==> src/rtl/spike_out_scheduler.sv <==
// Moves per-timestep spike vectors from the neuron core into the spike SRAM,
// yielding to host Wishbone traffic and double-buffering one batch while the host catches up.
module spike_out_scheduler #(
    parameter int TS_W = 16
) (
    input  logic            wb_clk_i,
    input  logic            wb_rst_i,
    input  logic            core_done_i,
    input  logic [255:0]    core_spike_i,
    output logic            core_ready_o,
    input  logic            bus_busy_i,
    output logic [255:0]    ext_spike_data_o,
    output logic            ext_write_en_o,
    input  logic            host_clear_i,
    output logic            irq_o,
    input  logic            overflow_clr_i,
    output logic            overflow_o,
    output logic [TS_W-1:0] timestep_cnt_o,
    output logic [1:0]      state_dbg_o
);

    // Handshake: core_done_i is a one-cycle strobe that is never back-pressured;
    // core_ready_o only advertises whether the next strobe would be kept or dropped.
    typedef enum logic [1:0] {
        IDLE     = 2'd0,
        WAIT_BUS = 2'd1,
        COMMIT   = 2'd2,
        READY    = 2'd3
    } state_t;

    state_t           state;
    state_t           state_nxt;
    logic [255:0]     shadow;
    logic [255:0]     pending;
    logic             pend_v;
    logic             overflow;
    logic [TS_W-1:0]  ts_cnt;

    logic             clear_fire;
    logic             shadow_load;
    logic [255:0]     shadow_d;
    logic             pend_load;
    logic             pend_v_nxt;
    logic             ovf_set;
    logic             cnt_inc;

    assign clear_fire = (state == READY) && host_clear_i;
    assign cnt_inc    = (state == COMMIT) && !bus_busy_i;

    always_comb begin
        state_nxt = state;
        case (state)
            IDLE:     if (core_done_i) state_nxt = WAIT_BUS;
            WAIT_BUS: if (!bus_busy_i) state_nxt = COMMIT;
            COMMIT:   if (!bus_busy_i) state_nxt = READY;
            READY: begin
                if (host_clear_i) begin
                    state_nxt = (pend_v || core_done_i) ? WAIT_BUS : IDLE;
                end
            end
            default:  state_nxt = IDLE;
        endcase
    end

    // A host clear frees the shadow, so a coincident core vector never overflows there.
    always_comb begin
        shadow_load = 1'b0;
        shadow_d    = pending;
        pend_load   = 1'b0;
        pend_v_nxt  = pend_v;
        ovf_set     = 1'b0;
        if (state == IDLE) begin
            if (core_done_i) begin
                shadow_load = 1'b1;
                shadow_d    = core_spike_i;
            end
        end else if (clear_fire) begin
            if (pend_v) begin
                shadow_load = 1'b1;
                shadow_d    = pending;
                if (core_done_i) pend_load = 1'b1;
                else             pend_v_nxt = 1'b0;
            end else if (core_done_i) begin
                shadow_load = 1'b1;
                shadow_d    = core_spike_i;
            end
        end else if (core_done_i) begin
            if (pend_v) begin
                ovf_set = 1'b1;
            end else begin
                pend_load  = 1'b1;
                pend_v_nxt = 1'b1;
            end
        end
    end

    always_ff @(posedge wb_clk_i or posedge wb_rst_i) begin
        if (wb_rst_i) begin
            state    <= IDLE;
            shadow   <= '0;
            pending  <= '0;
            pend_v   <= 1'b0;
            overflow <= 1'b0;
            ts_cnt   <= '0;
        end else begin
            state  <= state_nxt;
            pend_v <= pend_v_nxt;
            if (shadow_load) shadow  <= shadow_d;
            if (pend_load)   pending <= core_spike_i;
            if (cnt_inc)     ts_cnt  <= ts_cnt + 1'b1;
            if (ovf_set)             overflow <= 1'b1;
            else if (overflow_clr_i) overflow <= 1'b0;
        end
    end

    assign core_ready_o     = ~pend_v;
    assign ext_spike_data_o = shadow;
    assign ext_write_en_o   = (state == COMMIT);
    assign irq_o            = (state == READY);
    assign overflow_o       = overflow;
    assign timestep_cnt_o   = ts_cnt;
    assign state_dbg_o      = state;

endmodule

==> config.mk <==
export PLATFORM = asap7
export DESIGN_NAME = spike_out_scheduler
export DESIGN_NICKNAME = d
export VERILOG_FILES = /design/src/rtl/spike_out_scheduler.sv
export SDC_FILE = /design/constraint.sdc
export NUM_CORES = 1
export LEC_CHECK = 0
export BUFFER_PORTS_ARGS = -buffer_cell BUFx3_ASAP7_75t_R
export CAP_MARGIN = 30
export CORE_MARGIN = 1.2
export CORE_UTILIZATION = 34
export CORNER = TC
export DETAILED_ROUTE_END_ITERATION = 8
export PLACE_DENSITY_LB_ADDON = 0.12
export SYNTH_ARGS = -nofsm -noshare
export SYNTH_HDL_FRONTEND = slang
export SYNTH_SLANG_ARGS = --single-unit
==> constraint.sdc <==
# times in ps, capacitances in fF
create_clock -name wb_clk_i -period 2170 [get_ports wb_clk_i]
set_input_delay 325.5 -clock wb_clk_i [delete_from_list [all_inputs] [get_ports wb_clk_i]]
set_output_delay 325.5 -clock wb_clk_i [all_outputs]
set_load 5 [all_outputs]
==> impl_results.md, run 1 <==
* Status: finished, violations left
* Failing checks: max-slew violations
* Fill count at 7146
* Gr usage total at 9.35%
* Full die area at 1610 um2
* Initial DRC count at 739
* Final setup viols at 0
* Crit Path Class: in2reg
* Final slew viol count at 39
* Power Density at 3440 nW/um2
* Max Cap Violations at 0
* Wire length on M4 at 1.02 mm
* Final Cycle Share at 42.5%
* Die width at 40.1 um
* Vias per cell at 7.69
* Worst Tran Pin Value at 368 ps
* Worst setup EP type: flip-flop
* Placed Cells at 4387
* CTS-repair resized insts at 0
* DR WL M3 at 6.28 mm
* Yosys top cell area share at 41.7%
* Clock sinks at 532
* Synth Register Bits at 532
* Initial core utilization at 34.3%
* Slew HR at -15.0%
* Initial DRT Pass Iterations at 4
* M2 Wirelength at 5.23 mm
* Total grt overflow at 0
* Leakage power at 369 nW
* Final Skew at 8.96 ps
* Synth top cells by count: 788 x INVx1, 532 x DFFASRHQNx1, 514 x OA211x2, 269 x BUFx2, 259 x AOI21x1
* CP Data Arrival Time at 993 ps
* Count leader, synth: INVx1
* Syn. warnings at 1
* Final #Nets at 4341
* Row cnt at 139
* Fmax at 1090 MHz
* Die height at 40.1 um
* Tot Pwr at 1.92 mW
* Post-Layout Cell Count at 4451
* TritonCTS Buffers at 34
* Max Root-Sink Buffers at 3
* Critical path required time at 2242 ps
* Hold buffer count at cts at 0
* Synth Instances at 3268
* Yosys top cell by area: DFFASRHQNx1
* Setup Buffers After CTS at 0
* DRC violations left at 0
* CTS tree: built
* Avg Cell Area, Syn at 0.148 um2
* Synth-to-Final Area Change at 15.6%
* Clk Latency, worst-skew pair at 97 ps
* Peak supply drop at 1570 uV
* Synth async-reset ratio at 100%
* Placer Congestion at 0.544
* Hpwl dp at 7.95 mm
* Netlist Area Pre-Place at 484 um2
* Port bufs at 539
* HP Class: reg2reg
* Vias in the first global route at 30200
* I/O pin count at 540
* H-tree Lvls at 2
* Register area share after synthesis at 41.7%
* Per-cell routed wire length at 2.91 um
* Synth Flop Type: DFFASRHQNx1
* Hold Fails Final Rpt at 0
* Total negative setup slack at 0 ps
* CTS clk-pin slew, worst paths at 17 ps
* Tmin final at 921 ps
* CORE AREA at 1410 um2
* ANT nets after route at 0
* Post-synth cell types at 28
* Crit Path Max Fanout at 92
* Unrepaired setup endpoints after global routing: no
* Largest net degree at the start of global routing at 180
* First-pass GRT wire length at 19.1 mm
* Root Driver: BUFx8
* Worst setup SP type: input pin
* DR vias at 34200
* Top cells by area, synth: DFFASRHQNx1 42%, OA211x2 12%, AO31x2 12%
* Share of cells above drive strength 1 at 35.4%
* WL final at 12.9 mm
* Ant diodes at 0
==> power by group <==
part	internal [mW]	switching, mW	total [mW]
sequential	0.518	0.0765	0.594
combinational	0.474	0.614	1.09
clock	0.131	0.110	0.241
==> kinds of logic after synthesis <==
logic type	synth area share, %
DFF	41.7
AOI/OAI and AO/OA	35.9
buffers and inverters	12.8
and+or+nand+nor	9.17
other	0.00904
xor gates and xnor gates	0.464
==> through the flow <==
step	util (%)	setup WS (ps)	cell area [um2]	hold slack, ps
after floorplan	-	358	507	54.8
after global placement	38.4	1253	542	56.9
after detailed placement	38.5	1266	544	57.7
after CTS	39.5	1369	558	57.3
after global routing	39.6	1269	559	57.6
final	39.6	1249	559	56.0
==> final cells by class <==
class | count | area, um2 | share of cell area, %
flip-flops and latches | 532 | 202 | 36.0
inverters | 790 | 34.6 | 6.19
multi-input cells | 1599 | 220 | 39.3
well taps | 348 | 10.1 | 1.81
tie cells | 532 | 23.3 | 4.16
repair buffers | 590 | 55.5 | 9.92
clock buffers | 53 | 13.5 | 2.42
clock inverters | 7 | 0.554 | 0.0990
==> per-layer routing <==
metal | track usage, % | vias up | share of wire, %
M3 | 19.1 | 1589 | 49
M5 | 1.82 | 0 | 3.2
M1 | - | 12100 | -
M7 | 0 | - | 0
M2 | 22.3 | 20100 | 40
M6 | 0 | 0 | 0
M4 | 2.39 | 378 | 7.9
==> path summary, 6_finish.rpt <==
check | from | endpoint | slack (ps) | cells after the start
worst max-delay path | host_clear_i | ext_spike_data_o[161]$_DFFE_PP0P_ | 1249 | 9
worst min-delay path | overflow_o$_DFFE_PP0P_ | overflow_o$_DFFE_PP0P_ | 56 | 1
worst min register to register | overflow_o$_DFFE_PP0P_ | overflow_o$_DFFE_PP0P_ | 56 | 1
min in group asynchronous | wb_rst_i | ext_spike_data_o[69]$_DFFE_PP0P_ | 266 | 2
max in group asynchronous | wb_rst_i | pending[221]$_DFFE_PP0P_ | 1483 | 5
worst max register to register | state_dbg_o[1]$_DFFE_PP0P_ | ext_spike_data_o[161]$_DFFE_PP0P_ | 1363 | 9
==> cells in the final DEF, fill, tap and decap left out <==
cell | Yosys | final
AO32x2 | 0 | 1
NAND3x1 | 256 | 256
NOR2x2 | 1 | 1
INVx2 | 1 | 1
AND2x2 | 7 | 7
BUFx16f | 0 | 37
BUFx24 | 0 | 3
INVx1 | 788 | 787
OR4x1 | 8 | 8
BUFx8 | 0 | 12
NOR2x1 | 1 | 1
AO21x1 | 258 | 257
AO21x2 | 0 | 1
OR3x1 | 6 | 6
BUFx10 | 0 | 9
OA21x2 | 1 | 1
BUFx6f | 9 | 16
OAI21x1 | 5 | 5
XNOR2x2 | 14 | 14
BUFx12 | 0 | 1
AO211x2 | 1 | 1
INVx3 | 1 | 5
AND4x1 | 1 | 1
BUFx3 | 48 | 560
INVx4 | 0 | 4
OA211x2 | 514 | 514
AOI21x1 | 259 | 259
AO31x2 | 256 | 256
BUFx2 | 269 | 5
OR2x2 | 4 | 4
TIEHIx1 | 1 | 532
NAND2x1 | 1 | 1
DFFASRHQNx1 | 532 | 532
OR5x1 | 5 | 5
==> flip-flops by register name, summed over array words and instances (netlist names) <==
register and count:
state_dbg_o 2, timestep_cnt_o 16, pending 256, overflow_o 1, pend_v 1, ext_spike_data_o 256
==> worst max-delay path: stages <==
cell and delay, ps:
BUFx3 17, AND2x2 20, AO21x2 82, BUFx6f 69, BUFx6f 67, BUFx3 89, BUFx24 47, AO21x1 32
AO31x2 22
(Power assumes the default switching activity.)
==> inputs of run 2 (changes only) <==
==> constraint.sdc (replaced) <==
# times in ps, capacitances in fF
create_clock -name wb_clk_i -period 780 [get_ports wb_clk_i]
set_input_delay 117 -clock wb_clk_i [delete_from_list [all_inputs] [get_ports wb_clk_i]]
set_output_delay 117 -clock wb_clk_i [all_outputs]
set_load 5 [all_outputs]
==> impl_results.md, run 2 (synthesized netlist as in run 1, its figures left out) <==
* Hpwl dp at 8.21 mm
* DRC violations left at 0
* CTS-repair resized insts at 0
* Ant diodes at 0
* Final slew viol count at 79
* FF-to-FF path depth at 7
* Hold buffer count at cts at 0
* Placer Congestion at 0.543
* Total negative setup slack at 0 ps
* Failing checks: max-slew violations
* I/O pin count at 540
* Worst R2R End: ext_spike_data_o[115]$_DFFE_PP0P_
* M2 Wirelength at 5.29 mm
* Per-cell routed wire length at 2.90 um
* Share of cells above drive strength 1 at 35.6%
* Area of the multi-input gates at 220 um2
* Tot Pwr at 5.33 mW
* Wire length on M4 at 1.01 mm
* Tmin final at 601 ps
* Root Driver: BUFx8
* Status: finished, violations left
* CTS clk-pin slew, worst paths at 18 ps
* Final setup margin at 179 ps
* P_sw at 2.23 mW
* DR vias at 34000
* Port bufs at 539
* FF-to-FF setup slack at 179 ps
* CP Data Arrival Time at 686 ps
* Hold Path End: overflow_o$_DFFE_PP0P_
* Gr usage total at 9.38%
* Die width at 40.1 um
* DR WL M3 at 6.26 mm
* Combinational cell fraction of total power at 56.5%
* WL final at 13.0 mm
* Critical path required time at 865 ps
* Total grt overflow at 0
* Int Pwr at 3.09 mW
* Hold path depth at 2
* Max Cap Violations at 0
* Fill count at 7032
* Power Density at 9520 nW/um2
* Final setup viols at 0
* Seq pwr share at 31.1%
* HP Class: in2reg
* Synth-to-Final Area Change at 15.7%
* Clock sinks at 532
* CORE AREA at 1410 um2
* Die height at 40.1 um
* Crit Path Class: reg2reg
* Sw frac at 41.9%
* Largest net degree at the start of global routing at 119
* Crit Path Max Fanout at 45
* Worst setup SP type: flip-flop
* Worst setup EP type: flip-flop
* Worst Tran Pin Value at 340 ps
* Peak supply drop at 4200 uV
* Initial DRC count at 721
* Leakage power at 369 nW
* Vias per cell at 7.63
* Clock Power Share at 12.4%
* Final #Nets at 4352
* First-pass GRT wire length at 19.1 mm
* TritonCTS Buffers at 34
* Place WS at 234 ps
* Full die area at 1610 um2
* Slew HR at -6.30%
* Commonest non-fill, non-tap cell in the layout: INVx1
* Initial DRT Pass Iterations at 5
* Fmax at 1660 MHz
* FF-to-FF Start: state_dbg_o[1]$_DFFE_PP0P_
* Setup Buffers After CTS at 0
* Initial core utilization at 34.3%
* Unrepaired setup endpoints after global routing: no
* H-tree Lvls at 2
* Vias in the first global route at 30000
* Hold Crit Start: overflow_clr_i
* Commonest cells after routing, fill and taps aside: 787 x INVx1, 571 x BUFx3, 532 x DFFASRHQNx1, 532 x TIEHIx1, 514 x OA211x2
* Max Root-Sink Buffers at 3
* ANT nets after route at 0
* Final Cycle Share at 77.1%
* Hold Fails Final Rpt at 0
* Final Skew at 8.07 ps
* CTS tree: built
* Clk Latency, worst-skew pair at 96 ps
* Register Area at 202 um2
* Row cnt at 139
## run 2: how the worst max path moves through the flow
stage,startpoint,end,slack (ps)
after CTS,state_dbg_o[1]$_DFFE_PP0P_,ext_spike_data_o[118]$_DFFE_PP0P_,234
after global placement,core_done_i,ext_spike_data_o[119]$_DFFE_PP0P_,233
after global routing,state_dbg_o[1]$_DFFE_PP0P_,ext_spike_data_o[116]$_DFFE_PP0P_,168
final,state_dbg_o[1]$_DFFE_PP0P_,ext_spike_data_o[115]$_DFFE_PP0P_,179
after floorplan,wb_rst_i,ext_spike_data_o[0]$_DFFE_PP0P_,176
after detailed placement,core_done_i,ext_spike_data_o[115]$_DFFE_PP0P_,234
## run 2: power groups by stage
| stage | combinational, mW | sequential, mW | clock (mW) |
|---|---|---|---|
| after floorplan | 2.48 | 1.65 | 0 |
| after global placement | 3.02 | 1.67 | 0 |
| after detailed placement | 3.04 | 1.68 | 0 |
| after CTS | 3.04 | 1.66 | 0.671 |
| after global routing | 3.16 | 1.68 | 0.697 |
| final | 3.01 | 1.65 | 0.660 |
## run 2: stage by stage
step                      std cells  cell area, um2  util (%)  hold WS, ps
after global placement         4398             544      38.5         56.7
after detailed placement       4399             545      38.6         57.3
after CTS                      4458             559      39.5         17.5
after floorplan                3799             507         -         54.8
final                          4461             560      39.6         27.2
after global routing           4461             560      39.6         17.2
## run 2: layout make-up
cell class / instances / share of cell area [%]
multi-input combinational: 1599 / 39.3
sequential: 532 / 36.0
timing repair buffer: 601 / 9.98
inverter: 790 / 6.21
tie: 532 / 4.16
clock buffer: 49 / 2.29
tap: 348 / 1.81
clock inverter: 10 / 0.185
## run 2: critical path: stages (launching register included)
cell and delay, ps:
DFFASRHQNx1 69, BUFx3 56, AND2x2 47, NAND2x1 91
OAI21x1 54, BUFx10 46, BUFx6f 73, AO31x2 35
## run 2: metal layers
| metal | track usage [%] | part of all wire (%) |
|---|---|---|
| M2 | 22.7 | 41 |
| M3 | 18.9 | 48 |
| M4 | 2.52 | 7.8 |
| M5 | 1.73 | 3.0 |
| M6 | 0 | 0 |
| M7 | 0 | 0 |
